==> config.mk <==
export PLATFORM = ihp-sg13g2
export DESIGN_NAME = utopia1_phy_cell_rx
export DESIGN_NICKNAME = d
export VERILOG_FILES = /design/src/rtl/utopia1_phy_cell_rx_pkg.sv /design/src/rtl/utopia1_phy_cell_rx_hec_crc8.sv /design/src/rtl/utopia1_phy_cell_rx.sv
export SDC_FILE = /design/constraint.sdc
export NUM_CORES = 1
export LEC_CHECK = 0
export BUFFER_PORTS_ARGS = -buffer_cell sg13g2_buf_2
export CAP_MARGIN = 25
export CORE_ASPECT_RATIO = 0.7
export CORE_MARGIN = 25
export CORE_UTILIZATION = 50
export CTS_BUF_LIST = sg13g2_buf_8
export CTS_CLUSTER_DIAMETER = 40
export DETAILED_ROUTE_END_ITERATION = 8
export PLACE_DENSITY_LB_ADDON = 0.2
export SYNTH_ARGS = -nofsm -noshare
export SYNTH_HDL_FRONTEND = slang
export SYNTH_SLANG_ARGS = --single-unit
==> constraint.sdc <==
create_clock -name clk_in -period 2.3 [get_ports clk_in]
set_clock_uncertainty 0.1 [all_clocks]
set_input_delay 0.23 -clock clk_in [delete_from_list [all_inputs] [get_ports clk_in]]
set_output_delay 0.23 -clock clk_in [all_outputs]
set_load 0.05 [all_outputs]
==> src/rtl/utopia1_phy_cell_rx_pkg.sv <==
// Shared ATM cell definitions: cell geometry, HEC coset, byte type and the
// byte-serial CRC-8 (x^8+x^2+x+1) step used for header checking.
package utopia1_phy_cell_rx_pkg;

   localparam int CELL_BYTES = 53;
   localparam int HDR_BYTES  = 5;
   localparam int CELL_BITS  = 8 * CELL_BYTES;

   typedef logic [7:0] byte_t;

   localparam byte_t HEC_COSET = 8'h55;

   typedef enum logic [1:0] {
      ST_IDLE,
      ST_CELL,
      ST_DROP
   } state_t;

   function automatic byte_t crc8_step(input byte_t crc, input byte_t b);
      byte_t c;
      c = crc ^ b;
      for (int i = 0; i < 8; i++) begin
         c = c[7] ? ((c << 1) ^ 8'h07) : (c << 1);
      end
      return c;
   endfunction

endpackage

==> src/rtl/utopia1_phy_cell_rx_hec_crc8.sv <==
// Byte-serial CRC-8 accumulator over the ATM header; a clear on the same beat
// as an enable restarts the sum from that byte.
module atm_hec_crc8
   import utopia1_phy_cell_rx_pkg::*;
(
   input  logic  clk_in,
   input  logic  reset,
   input  logic  i_clr,
   input  logic  i_en,
   input  byte_t i_byte,
   output byte_t o_crc
);

   byte_t r_crc;

   always_ff @(posedge clk_in) begin
      if (reset) begin
         r_crc <= '0;
      end else if (i_en) begin
         r_crc <= crc8_step(i_clr ? 8'h00 : r_crc, i_byte);
      end else if (i_clr) begin
         r_crc <= '0;
      end
   end

   assign o_crc = r_crc;

endmodule

==> src/rtl/utopia1_phy_cell_rx.sv <==
// PHY-side UTOPIA-1 cell sink: assembles 53-byte cells into a CELL_DEPTH-slot
// buffer and hands whole cells downstream. Optional HEC check: UTOPIA_HEC_CHECK_EN.
module utopia1_phy_cell_rx
   import utopia1_phy_cell_rx_pkg::*;
#(
   parameter int CELL_DEPTH = 2,
   parameter int CNT_W      = 16
) (
   input  logic                 clk_in,
   input  logic                 reset,
   input  logic [7:0]           data,
   input  logic                 soc,
   input  logic                 en,
   output logic                 clav,
   output logic [CELL_BITS-1:0] cell_out,
   output logic                 cell_valid,
   input  logic                 cell_ready,
   output logic [CNT_W-1:0]     runt_cnt,
   output logic [CNT_W-1:0]     stray_cnt,
   output logic [CNT_W-1:0]     ovf_cnt,
   output logic [CNT_W-1:0]     hec_err_cnt
);

   localparam int PTR_W = (CELL_DEPTH > 1) ? $clog2(CELL_DEPTH) : 1;
   localparam int OCC_W = $clog2(CELL_DEPTH + 1);
   localparam logic [5:0] LAST_IDX = 6'(CELL_BYTES - 1);

   state_t               r_state;
   logic [5:0]           r_bidx;
   logic [OCC_W-1:0]     r_occ;
   logic [PTR_W-1:0]     r_wr_ptr;
   logic [PTR_W-1:0]     r_rd_ptr;
   logic                 r_live;
   logic [CNT_W-1:0]     r_runt_cnt;
   logic [CNT_W-1:0]     r_stray_cnt;
   logic [CNT_W-1:0]     r_ovf_cnt;
   logic [CELL_BITS-1:0] r_buf [CELL_DEPTH];

   logic       w_beat;
   logic       w_pop;
   logic       w_has_slot;
   logic       w_commit;
   logic       w_hec_bad;
   logic       w_store;
   logic [5:0] w_byte_idx;
   logic [8:0] w_bit_lo;

   function automatic logic [PTR_W-1:0] ptr_inc(input logic [PTR_W-1:0] p);
      return (p == PTR_W'(CELL_DEPTH - 1)) ? '0 : p + 1'b1;
   endfunction

   assign w_beat     = ~en;
   assign w_pop      = cell_valid & cell_ready;
   assign w_has_slot = r_occ < OCC_W'(CELL_DEPTH);
   assign w_commit   = w_beat & ~soc & (r_state == ST_CELL) & (r_bidx == LAST_IDX) & ~w_hec_bad;
   assign w_store    = w_beat & (soc ? w_has_slot : (r_state == ST_CELL));
   assign w_byte_idx = soc ? 6'd0 : r_bidx;
   assign w_bit_lo   = 9'(CELL_BITS - 8) - {w_byte_idx, 3'b000};

`ifdef UTOPIA_HEC_CHECK_EN
   byte_t            w_crc;
   logic [CNT_W-1:0] r_hec_cnt;

   atm_hec_crc8 u_hec_crc8 (
      .clk_in (clk_in),
      .reset  (reset),
      .i_clr  (w_beat & soc),
      .i_en   (w_beat & (soc | ((r_state == ST_CELL) & (r_bidx < 6'(HDR_BYTES - 1))))),
      .i_byte (data),
      .o_crc  (w_crc)
   );

   // CRC register holds bytes 0-3 when byte 4 (the HEC) arrives.
   assign w_hec_bad = (r_state == ST_CELL) & (r_bidx == 6'(HDR_BYTES - 1)) &
                      ((w_crc ^ HEC_COSET) != data);

   always_ff @(posedge clk_in) begin
      if (reset) begin
         r_hec_cnt <= '0;
      end else if (w_beat & ~soc & w_hec_bad & ~&r_hec_cnt) begin
         r_hec_cnt <= r_hec_cnt + 1'b1;
      end
   end

   assign hec_err_cnt = r_hec_cnt;
`else
   assign w_hec_bad   = 1'b0;
   assign hec_err_cnt = '0;
`endif

   always_ff @(posedge clk_in) begin
      if (reset) begin
         r_state     <= ST_IDLE;
         r_bidx      <= '0;
         r_occ       <= '0;
         r_wr_ptr    <= '0;
         r_rd_ptr    <= '0;
         r_live      <= 1'b0;
         r_runt_cnt  <= '0;
         r_stray_cnt <= '0;
         r_ovf_cnt   <= '0;
      end else begin
         r_live <= 1'b1;
         r_occ  <= r_occ + OCC_W'(w_commit) - OCC_W'(w_pop);
         if (w_pop) r_rd_ptr <= ptr_inc(r_rd_ptr);
         if (w_beat) begin
            if (soc) begin
               // An soc mid-cell aborts the partial and restarts on this byte.
               if ((r_state != ST_IDLE) && ~&r_runt_cnt) r_runt_cnt <= r_runt_cnt + 1'b1;
               r_bidx <= 6'd1;
               if (w_has_slot) begin
                  r_state <= ST_CELL;
               end else begin
                  r_state <= ST_DROP;
                  if (~&r_ovf_cnt) r_ovf_cnt <= r_ovf_cnt + 1'b1;
               end
            end else begin
               case (r_state)
                  ST_IDLE: if (~&r_stray_cnt) r_stray_cnt <= r_stray_cnt + 1'b1;
                  ST_CELL: begin
                     if (w_hec_bad) begin
                        r_state <= ST_DROP;
                        r_bidx  <= r_bidx + 1'b1;
                     end else if (r_bidx == LAST_IDX) begin
                        r_state  <= ST_IDLE;
                        r_bidx   <= '0;
                        r_wr_ptr <= ptr_inc(r_wr_ptr);
                     end else begin
                        r_bidx <= r_bidx + 1'b1;
                     end
                  end
                  ST_DROP: begin
                     if (r_bidx == LAST_IDX) begin
                        r_state <= ST_IDLE;
                        r_bidx  <= '0;
                     end else begin
                        r_bidx <= r_bidx + 1'b1;
                     end
                  end
                  default: r_state <= ST_IDLE;
               endcase
            end
         end
      end
   end

   // NOTE: the cell buffer is deliberately not reset; occupancy alone decides validity.
   always_ff @(posedge clk_in) begin
      if (w_store & ~reset) r_buf[r_wr_ptr][w_bit_lo +: 8] <= data;
   end

   assign cell_valid = (r_occ != '0);
   assign cell_out   = r_buf[r_rd_ptr];
   assign clav       = r_live & ((r_state == ST_CELL) | ((r_state == ST_IDLE) & w_has_slot));
   assign runt_cnt   = r_runt_cnt;
   assign stray_cnt  = r_stray_cnt;
   assign ovf_cnt    = r_ovf_cnt;

endmodule

; Word level (Yosys, flattened, before mapping)
; Memories as Yosys holds them, arrays and structs flattened. A register that Yosys moved wholly into a read port is not among the register bits.
; Index checks and enable logic that the tools add are counted.
; W data, S select, Z words.
[word_totals]
regBits = 61
ramBits = 848
in_bits = 13
output_inout_bits = 490
elab_cells = 75
mem_count = 1
[mem_list]
columns = memory, words, word_bits, read_ports, rd_clocked_by_memory_dff, wr, line
row1 = r_buf, 2, 424, 1, 1, 1, utopia1_phy_cell_rx.sv:37  ; logic [CELL_BITS-1:0] r_buf [CELL_DEPTH];
[op_classes]
n_addsub = 10
n_lt_le_gt_ge = 1
eq_ne = 5
n_shift = 2
mux = 16
bitwise_logic = 15
n_reduce_logical = 16
[op_table]
columns = operator, count
row1 = $mux W424, 1
row2 = $shift A8 B11 Y424 const A, 1
row3 = $shiftx A8 B11 Y424, 1
row4 = $add A16 B1 Y16 const B, 3
row5 = $reduce_and A16 Y1, 3
row6 = $mux W6, 4
row7 = $reduce_and A4 Y1, 3
row8 = $neg A9 Y11, 1
row9 = $sub A9 B9 Y9 const A, 1
row10 = $and A1 B1 Y1, 8
row11 = $mux W1, 7
row12 = $add A6 B1 Y6 const B, 1
row13 = $eq A6 B6 Y1 const B, 1
row14 = $mux W2, 3
row15 = $not A1 Y1, 6
row16 = $reduce_and A3 Y1, 2
row17 = $reduce_bool A2 Y1, 3
row18 = $pmux W2 S2, 1
row19 = $ne A3 B1 Y1 const B, 1
row20 = $add A1 B1 Y1 const B, 2
row21 = $add A2 B1 Y2, 1
row22 = $eq A2 B1 Y1 const B, 1
row23 = $eq A2 B2 Y1 const B, 1
row24 = $logic_not A2 Y1, 1
row25 = 8 further kinds, 8

; Longest topological paths before layout
; Gate-level depths: netlist of the first run.
[depth]
word_depth = 6
depth_mapped = 12
ltp_nobuf = 5

; Least setup slack after synthesis of the first run
; No wires, ideal clock.
[synth_path]
path_kind = reg-to-reg
start = reg r_bidx[2]
end = mem r_buf[1][362] (netlist name)
setup_ns = 0.122
t_arrival_ns = 1.283
required_ns = 2.078
path_slack_ns = 0.795
stages_incl_launch_ff = 11
path_buffers = 5
synth_period_minus_slack_ns = 1.505
path_cell_list = dfrbpq_1 > buf_16 > o21ai_1 > buf_8 > and3_1 > buf_8 > buf_16 > nand2_2 > nor4_2 > buf_8 > mux2_1
[synth_via]
elab_chain_cells = 5
word_cells_on_any_way = 6
classes_between = add/sub (2) / shift (2) / mux (2)
[synth_lines]
columns = item, line
row1 = from (decl), utopia1_phy_cell_rx.sv:29  ; logic [5:0] r_bidx;
row2 = from (signal assigned), utopia1_phy_cell_rx.sv:123  ; r_bidx <= r_bidx + 1'b1;
row3 = from (signal assigned), utopia1_phy_cell_rx.sv:129  ; r_bidx <= r_bidx + 1'b1;
row4 = from (signal assigned), utopia1_phy_cell_rx.sv:137  ; r_bidx <= r_bidx + 1'b1;
row5 = $mux W6 (*), utopia1_phy_cell_rx.sv:57  ; assign w_byte_idx = soc ? 6'd0 : r_bidx;
row6 = $sub A9 B9 Y9 (*), utopia1_phy_cell_rx.sv:58  ; assign w_bit_lo = 9'(CELL_BITS - 8) - {w_byte_idx, 3'b000};
row7 = $neg A9 Y11 (*), utopia1_phy_cell_rx.sv:149  ; if (w_store & ~reset) r_buf[r_wr_ptr][w_bit_lo +: 8] <= data;
row8 = $shift A8 B11 Y424, utopia1_phy_cell_rx.sv:149
row9 = $mux W424 (not written as such), utopia1_phy_cell_rx.sv:149
row10 = to (decl), utopia1_phy_cell_rx.sv:37
; Every way passes the cells marked *; elsewhere a longest branch is shown, timed or not.

; Worst setup path after layout of the first run
[layout_path]
start = reg r_bidx[3]
end = mem r_buf[0][33] (netlist name)
; The elaborated chain is that of the path after synthesis.

==> impl_metrics.ini, run 1 <==
[clocking]
root_buffer = buf_8
path_clk_slew_ps = 30
insertion_delay_ps = 460
htree_levels = 5
cts_tree = built
cts_sinks = 910
cts_inserted_buffers = 196
cts_buffer_depth = 4

[detailed_routing]
wl_per_cell_um = 33.0
drt-pass1-iter-count = 5
vias = 30200
ant_nets = 0
vias_per_cell = 5.54
drc = 0
drtIter0Drc = 1237
routed_wl_um = 180000

[logic_synthesis]
synth_compound_area_share_pct = 6.28
ys.warnings.count = 1
ys_top_cells_by_area = dfrbpq_1 57%, mux2_1 18%, o21ai_1 5.8%
synth_cells = 3698
synthMuxAreaShare_pct = 18.3
synth_top_flop_cell = dfrbpq_1
syn_area_um2 = 78900
avgSynthCellArea_um2 = 21.3
synth_seq_cells = 910
synth.distinct_cells = 39
synth_top_cell_by_area = dfrbpq_1
yosysMostFrequentCell = dfrbpq_1
synthXorXnorAreaFrac_pct = 0.350
synthSimpleGateAreaFrac_pct = 10.4
synth_comb_area_leader = multiplexers
synth_top_cell_area_share_pct = 56.5
synth_commonest_cells = 910 x dfrbpq_1, 795 x mux2_1, 535 x nand2_1
seq_area_frac_synth_pct = 56.5

[grt]
antenna_found_initial = 0
grt_pass1_wl_um = 257000
grt-ovfl-total = 0
grt_pass1_vias = 32200
grt_max_degree = 17
grt_usage_pct = 11.3

[status]
status = finished with violations
violations = max-fanout violations

[timing]
rsz0062_at_grt = no
setup_violations = 0
hold_viol_final = 0
worst_slew_pin_slew_ps = 619
clock.fmax_mhz = 464
post-route-period-util_pct = 93.6
timing.slew.headroom_pct = 75.3
fin_crit_ps = 2150
timing.final.ws_setup_ps = 147
drv_fanout = 1
drv_slew = 0
setup-tns-final_ps = 0

[critical_path]
endpoint_kind = flop
r2r_cells = 7
cp_data_arrival_time_ps = 2380
crit_type = reg -> reg
cp.required_ps = 2530
r2r_slack_ps = 150
worst-path-max-fanout = 8
r2r-end = r_buf[0][33]$_DFFE_PP_
setup.worst_path.start_class = flop
reg2reg_from = r_bidx[3]$_SDFFE_PP0P_

[placement]
place.gp.congestion = 0.539
place.detailed.hpwl_um = 143000
pre_cts_slack_ps = 2.17
io_buffer_count = 486

[floorplanning]
fp.coreArea_um2 = 156000
ios = 503
start_util_pct = 50.6
dieArea_um2 = 201000
rows = 87
die_h_um = 382
tap-cell-count = 0
fp.dieW_um = 525

[cells_and_area]
drive_above_1_share_pct = 17.3
synthToLayoutAreaGrowth_pct = 18.9
num_antenna_cells = 0
fin_nets = 5356

[hold_path]
hp-start = reset
hold_class = in -> reg
whs_endpoint = runt_cnt[7]$_SDFFE_PP0P_
hold_depth = 3

[power]
p_leak_nw = 4450
powerDensity_nw_per_um2 = 370
ir_drop_uv = 16800

[job]
max_cap_violations = 0
==> worst max-delay path, cell delays in order (launching register included) <==
cell	delay, ps
dfrbpq_1	230
o21ai_1	360
and4_1	320
buf_1	270
nand4_1	420
buf_1	220
nand2_1	70
o21ai_1	40
==> layout by cell type (no fill, tap or decap), types with 5 or more instances in the layout <==
cell,Yosys,layout
tiehi,1,910
dfrbpq_1,910,909
mux2_1,795,795
buf_2,61,578
nand2_1,535,534
o21ai_1,504,504
buf_1,104,353
buf_8,84,238
nor2_1,99,99
nand4_1,68,68
inv_1,25,53
nand3_1,48,48
nor3_1,37,37
a21oi_1,35,35
inv_2,0,25
nor2_2,22,22
buf_4,196,21
and2_1,20,20
nor2b_1,19,19
nor4_2,17,17
tielo,1,16
inv_4,0,16
xnor2_1,15,15
and3_1,13,13
or4_1,12,12
or2_1,10,10
nand2b_1,10,10
nor4_1,10,10
dlygate4sd3_1,0,10
and4_1,9,9
nor3_2,7,7
nand2b_2,5,5
nand2_2,4,5
==> logic make-up after synthesis <==
kind of cell | Yosys count
simple gates | 953
flops | 910
mux | 796
compound gates | 544
buf+inv | 474
xor+xnor | 19
other cells | 2
==> metrics by stage <==
stage	power, mW	area [um2]	std cells	hold WS (ps)	util [%]
6_report	34.7	93800	5445	86.9	60.1
4_1_cts	34.7	93700	5439	17.4	60.1
2_1_floorplan	22.4	85600	4622	162	-
5_1_grt	35.4	93800	5445	40.0	60.1
3_3_place_gp	22.5	87600	5129	170	56.2
3_5_place_dp	22.5	87600	5129	175	56.2
==> state kept, by name, indices dropped and copies added (netlist names), named ones only <==
register and cells:
r_buf 848, ovf_cnt 16, runt_cnt 16, stray_cnt 16, r_bidx 6, r_occ 2
r_state 2, r_live 1, r_rd_ptr 1, r_wr_ptr 1
==> layer usage <==
metal	wire length (um)	track usage (%)
Metal3	93200	21.5
Metal4	2790	0.110
Metal5	61	0
Metal2	83800	23.5
==> area by class of cell <==
type	count	area, um2
clock buffer	229	5400
inverter	25	136
multi-input combinational	2312	27800
fill	7923	62200
tie	926	6720
sequential	910	44600
timing repair buffer	972	8530
clock inverter	71	544
==> worst max-delay path by stage <==
stage	start	endpoint	slack, ps	cells after the start
2_1_floorplan	r_bidx[2]$_SDFFE_PP0P_	r_buf[1][362]$_DFFE_PP_	800	10
3_3_place_gp	reset	r_buf[0][128]$_DFFE_PP_	50	10
3_5_place_dp	reset	r_buf[0][128]$_DFFE_PP_	2	9
4_1_cts	r_state[1]$_SDFFE_PP0P_	r_buf[1][121]$_DFFE_PP_	80	6
5_1_grt	r_bidx[4]$_SDFFE_PP0P_	r_buf[1][301]$_DFFE_PP_	10	7
6_report	r_bidx[3]$_SDFFE_PP0P_	r_buf[0][33]$_DFFE_PP_	150	7
==> report_power, final <==
group | switching, mW | internal (mW)
registers | 0.0318 | 21.5
logic | 0.646 | 0.179
clock network | 4.80 | 7.49
==> timing repair <==
action | CTS | global route
endpoints found under the hold margin | 32 | 0
gates resized for setup | 1 | 1
hold buffers | 10 | 0
cloned | 0 | 0
pin swaps | 0 | 3
endpoints found under the setup margin | 158 | 19
setup buffers | 0 | 6
Power figures use the tool's default switching activity.
==> inputs of run 2 (changes only) <==
--- a/config.mk
+++ b/config.mk
@@ -5,6 +5,7 @@
 export SDC_FILE = /design/constraint.sdc
 export NUM_CORES = 1
 export LEC_CHECK = 0
+export ABC_AREA = 1
 export BUFFER_PORTS_ARGS = -buffer_cell sg13g2_buf_2
 export CAP_MARGIN = 25
 export CORE_ASPECT_RATIO = 0.7
==> impl_metrics.ini, run 2 <==
[critical_path]
cp_data_arrival_time_ps = 2380
r2r_slack_ps = 130
crit_top_cell = o21ai_1
max_stage_delay_ps = 270
worst-path-max-fanout = 8
cp.required_ps = 2510
setup.worst_path.start_class = flop
crit_chain = inv_4 > nor2_2 > inv_2 > a21oi_2 > nand2_2 > o21ai_1 > o21ai_1 > nand2_1 > nand2_2 > buf_2 > buf_2 > nor2_1 > buf_1 > nand3_1 > buf_4 > o21ai_1
crit_type = reg -> reg
endpoint_kind = flop
slowest_stage = dfrbpq_1

[cells_and_area]
layout_commonest_cell = tiehi
num_antenna_cells = 0
final_cell_mix = 910 x tiehi, 908 x dfrbpq_1, 757 x nand2_1
largest_reg_flops = 848
fin_nets = 6406
final_cell_count_no_fill = 6499
final_util_pct = 61.8
regMostFlops = r_buf
postLayoutCellArea_um2 = 98600
synthToLayoutAreaGrowth_pct = 22.1
drive_above_1_share_pct = 17.8

[logic_synthesis]
synth_top_flop_cell = dfrbpq_1
synth_seq_cells = 910
synth.distinct_cells = 36
yosysMostFrequentCell = dfrbpq_1
synth_commonest_cells = 910 x dfrbpq_1, 766 x nand2_1, 675 x o21ai_1
seq_area_frac_synth_pct = 55.2
avgSynthCellArea_um2 = 17.6
synth_top_cell_by_area = dfrbpq_1
ys_top_cells_by_area = dfrbpq_1 55%, mux2_1 9.5%, o21ai_1 7.6%
synth_cells = 4583
syn_area_um2 = 80800
synth_top_cell_area_share_pct = 55.2
ys.warnings.count = 1

[clocking]
path_clk_slew_ps = 30
cts_inserted_buffers = 202
htree_levels = 5
root_buffer = buf_8
insertion_delay_ps = 460
cts_tree = built
cts_buffer_depth = 4
cts_sinks = 910

[detailed_routing]
wl_per_cell_um = 29.1
drc = 0
ant_nets = 0
routed_wl_um = 189000
vias_per_cell = 5.41
vias = 35100
drtIter0Drc = 1683
drt-pass1-iter-count = 5

[grt]
antenna_found_initial = 0
grt_usage_pct = 11.6
grt-ovfl-total = 0
grt_max_degree = 17
grt_pass1_wl_um = 276000
grt_pass1_vias = 37000

[floorplanning]
die_h_um = 386
dieArea_um2 = 205000
start_util_pct = 50.6
fp.dieW_um = 530
ios = 503
fp.coreArea_um2 = 160000
tap-cell-count = 0
rows = 88

[timing]
drv_slew = 0
drv_fanout = 1
rsz0062_at_grt = yes
hold_viol_final = 0
setup-tns-final_ps = 0
timing.final.ws_setup_ps = 132
clock.fmax_mhz = 461
setup_violations = 0
worst_slew_pin_slew_ps = 413
whs_ps = 77.6
post-route-period-util_pct = 94.2
fin_crit_ps = 2170
timing.slew.headroom_pct = 83.5

[placement]
pre_cts_slack_ps = -114
place.detailed.hpwl_um = 150000
placed_cells = 6166
dpl_cell_area_um2 = 92000
io_buffer_count = 486
place.gp.congestion = 0.541

[hold_path]
hold_class = in -> reg

[job]
max_cap_violations = 0

[power]
ir_drop_uv = 13800
power_mw = 38.2
p_leak_nw = 4330
powerDensity_nw_per_um2 = 388

[status]
violations = max-fanout violations
status = finished with violations
run 2: what timing repair did:
action | CTS | global route
hold buffers | 9 | 0
resized for setup | 1 | 40
setup buffers | 2 | 12
endpoints found under the hold margin | 20 | 0
endpoints found under the setup margin | 95 | 530
pin swaps | 1 | 7
run 2: routing by layer:
| layer | GRT usage, % | vias to the layer above | wire length (um) |
|---|---|---|---|
| Metal1 | - | 18600 | - |
| Metal2 | 25.4 | 16000 | 91700 |
| Metal3 | 21.3 | 478 | 93700 |
| Metal4 | 0.0101 | 26 | 2790 |
| Metal5 | 0.145 | - | 704 |
run 2: worst paths after layout:
kind / from / end / cells after the start
setup / recovery: r_bidx[3]$_SDFFE_PP0P_ / r_buf[1][136]$_DFFE_PP_ / 16
hold / removal: soc / r_bidx[0]$_SDFFE_PP0P_ / 5
setup reg to reg: r_bidx[3]$_SDFFE_PP0P_ / r_buf[1][136]$_DFFE_PP_ / 16
hold reg to reg: r_rd_ptr$_SDFFE_PP0P_ / flop / 1
run 2: logic make-up after synthesis:
logic type,after synthesis,synth area share (%)
simple gates,1557,16.1
flops,910,55.2
compound gates,902,10.2
buf+inv,758,8.43
mux,424,9.52
xor+xnor,30,0.539
other cells,2,0.0180
run 2: critical path: cells and delay by family (launching register included):
kind | cells | cell delay [ps]
buffers and inverters | 6 | 780
DFF | 1 | 270
and+or+nand+nor | 6 | 560
AOI/OAI and AO/OA | 4 | 330
run 2: area by class of cell:
type	instances	area [um2]
Timing Repair Buffer	1121	9860
Clock inverter	74	593
Fill cell	8260	60900
Tie cell	926	6720
Inverter	319	1900
Sequential cell	910	44600
Multi-Input combinational cell	2913	29400
Clock buffer	236	5570
run 2: power breakdown:
part	internal (mW)	switching, mW	total (mW)
registers	21.2	0.0832	21.3
logic	1.19	3.04	4.23
clock network	7.73	4.95	12.7
total	30.2	8.07	38.2
==> inputs of run 3 (changes only) <==
--- a/config.mk
+++ b/config.mk
@@ -8,7 +8,7 @@
 export ABC_AREA = 1
 export BUFFER_PORTS_ARGS = -buffer_cell sg13g2_buf_2
 export CAP_MARGIN = 25
-export CORE_ASPECT_RATIO = 0.7
+export CORE_ASPECT_RATIO = 0.6
 export CORE_MARGIN = 25
 export CORE_UTILIZATION = 50
 export CTS_BUF_LIST = sg13g2_buf_8
==> impl_metrics.ini, run 3 (synthesis results as in run 2) <==
[status]
status = finished with violations
violations = max-fanout violations

[critical_path]
r2r-end = r_buf[0][116]$_DFFE_PP_
cp.required_ps = 2550
worst-path-max-fanout = 8
reg2reg_from = r_bidx[2]$_SDFFE_PP0P_
r2r_cells = 15
setup.worst_path.start_class = flop
endpoint_kind = flop
crit_type = reg -> reg
cp_data_arrival_time_ps = 2450
r2r_slack_ps = 100

[placement]
dpl_cell_area_um2 = 92300
place.detailed.hpwl_um = 155000
io_buffer_count = 486
pre_cts_slack_ps = -133
place.gp.congestion = 0.536

[clocking]
cts_tree = built
root_buffer = buf_8
path_clk_slew_ps = 30
cts_sinks = 910
insertion_delay_ps = 470
cts_inserted_buffers = 192
cts_buffer_depth = 4
htree_levels = 5

[timing]
timing.slew.headroom_pct = 80.4
drv_fanout = 1
rsz0062_at_grt = yes
setup-tns-final_ps = 0
setup_violations = 0
timing.final.ws_setup_ps = 97.9
post-route-period-util_pct = 95.7
worst_slew_pin_slew_ps = 492
clock.fmax_mhz = 454
hold_viol_final = 0
fin_crit_ps = 2200
whs_ps = 104
drv_slew = 0

[power]
p_leak_nw = 4280
p_sw_mw = 8.02
switching_share_pct = 21.2
seqPwrFrac_pct = 56.3
clkPwrFrac_pct = 32.5
powerDensity_nw_per_um2 = 384
power_mw = 37.9
p_int_mw = 29.8
combPwrFrac_pct = 11.2
ir_drop_uv = 13200

[hold_path]
hold_depth = 5
whs_endpoint = r_bidx[0]$_SDFFE_PP0P_
hp-start = soc
hold_class = in -> reg

[job]
max_cap_violations = 0

[floorplanning]
die_h_um = 361
fp.coreArea_um2 = 159000
fp.dieW_um = 569
dieArea_um2 = 206000
start_util_pct = 50.9
ios = 503
rows = 81
tap-cell-count = 0

[cells_and_area]
regMostFlops = r_buf
postLayoutCellArea_um2 = 98600
drive_above_1_share_pct = 18.1
layout_commonest_cell = tiehi
fin_nets = 6412
num_antenna_cells = 0
final_cell_mix = 910 x tiehi, 907 x dfrbpq_1, 765 x nand2_1
largest_reg_flops = 848
synthToLayoutAreaGrowth_pct = 22.0

[grt]
antenna_found_initial = 0
grt_usage_pct = 11.7
grt_pass1_wl_um = 281000
grt_max_degree = 17
grt_pass1_vias = 37300
grt-ovfl-total = 0

[detailed_routing]
metal2_length_um = 92800
routed_wl_um = 193000
wl_per_cell_um = 29.7
wl_metal3_um = 95900
wl_metal4_um = 3800
drc = 0
ant_nets = 0
drt-pass1-iter-count = 7
vias = 35600
vias_per_cell = 5.47
drtIter0Drc = 1753
run 3: cell count changes in the layout (fill, tap and decap cells not counted), sizes merged:
cell and delta:
inv -4, buf +6
run 3: power by group through the flow:
stage,clock [mW],sequential [mW],combinational [mW]
floorplan,0,21.5,2.78
global placement,0,21.5,4.24
detailed placement,0,21.5,4.25
CTS,12.3,21.3,4.27
global route,13.0,21.3,4.54
finish,12.3,21.3,4.24
run 3: layout make-up:
cell class	instances	area, um2
fill	8198	60200
inverter	319	1890
sequential	910	44600
clock buffer	226	5330
multi-input combinational	2913	29400
clock inverter	70	573
tie	926	6720
timing repair buffer	1137	10100
run 3: how the worst max path moves through the flow:
stage	startpoint	to	slack [ps]	depth (start not counted)
2_1_floorplan	stray_cnt[2]$_SDFFE_PP0P_	stray_cnt[11]$_SDFFE_PP0P_	390	14
3_5_place_dp	soc	r_buf[0][27]$_DFFE_PP_	-130	13
4_1_cts	r_bidx[2]$_SDFFE_PP0P_	r_buf[0][21]$_DFFE_PP_	6	15
5_1_grt	r_bidx[2]$_SDFFE_PP0P_	r_buf[0][21]$_DFFE_PP_	-5	15
6_report	r_bidx[2]$_SDFFE_PP0P_	r_buf[0][116]$_DFFE_PP_	100	15
3_3_place_gp	soc	r_buf[0][27]$_DFFE_PP_	-140	13
run 3: through the flow:
step | cells | util (%)
2_1_floorplan | 5507 | -
3_3_place_gp | 6187 | 58.2
3_5_place_dp | 6187 | 58.2
4_1_cts | 6494 | 62.0
5_1_grt | 6501 | 62.1
6_report | 6501 | 62.1
run 3: repair_timing:
item                                   in CTS  in global routing
endpoints found under the hold margin      29                  0
setup buffers                               2                  7
hold buffers                                9                  0
pin swaps                                   0                  3
setup endpoints to repair                  92                457
gates resized for setup                     3                 33
run 3: worst max-delay path: stages (launching register included):
cell and delay, ps:
dfrbpq_2 250, inv_8 40, nor3_2 110, nand3_1 150, nor2_2 120, inv_4 70
nor2_2 90, inv_4 40, nand2_2 50, buf_2 160, buf_2 210, buf_1 210
buf_1 220, nor3_1 110, nor2_1 80, a21oi_1 50
run 3: layer usage:
metal / share of wire, % / track usage [%]
Metal2: 48 / 25.5
Metal3: 50 / 21.5
Metal4: 2.0 / 0.200
Metal5: 0.23 / 0.0552
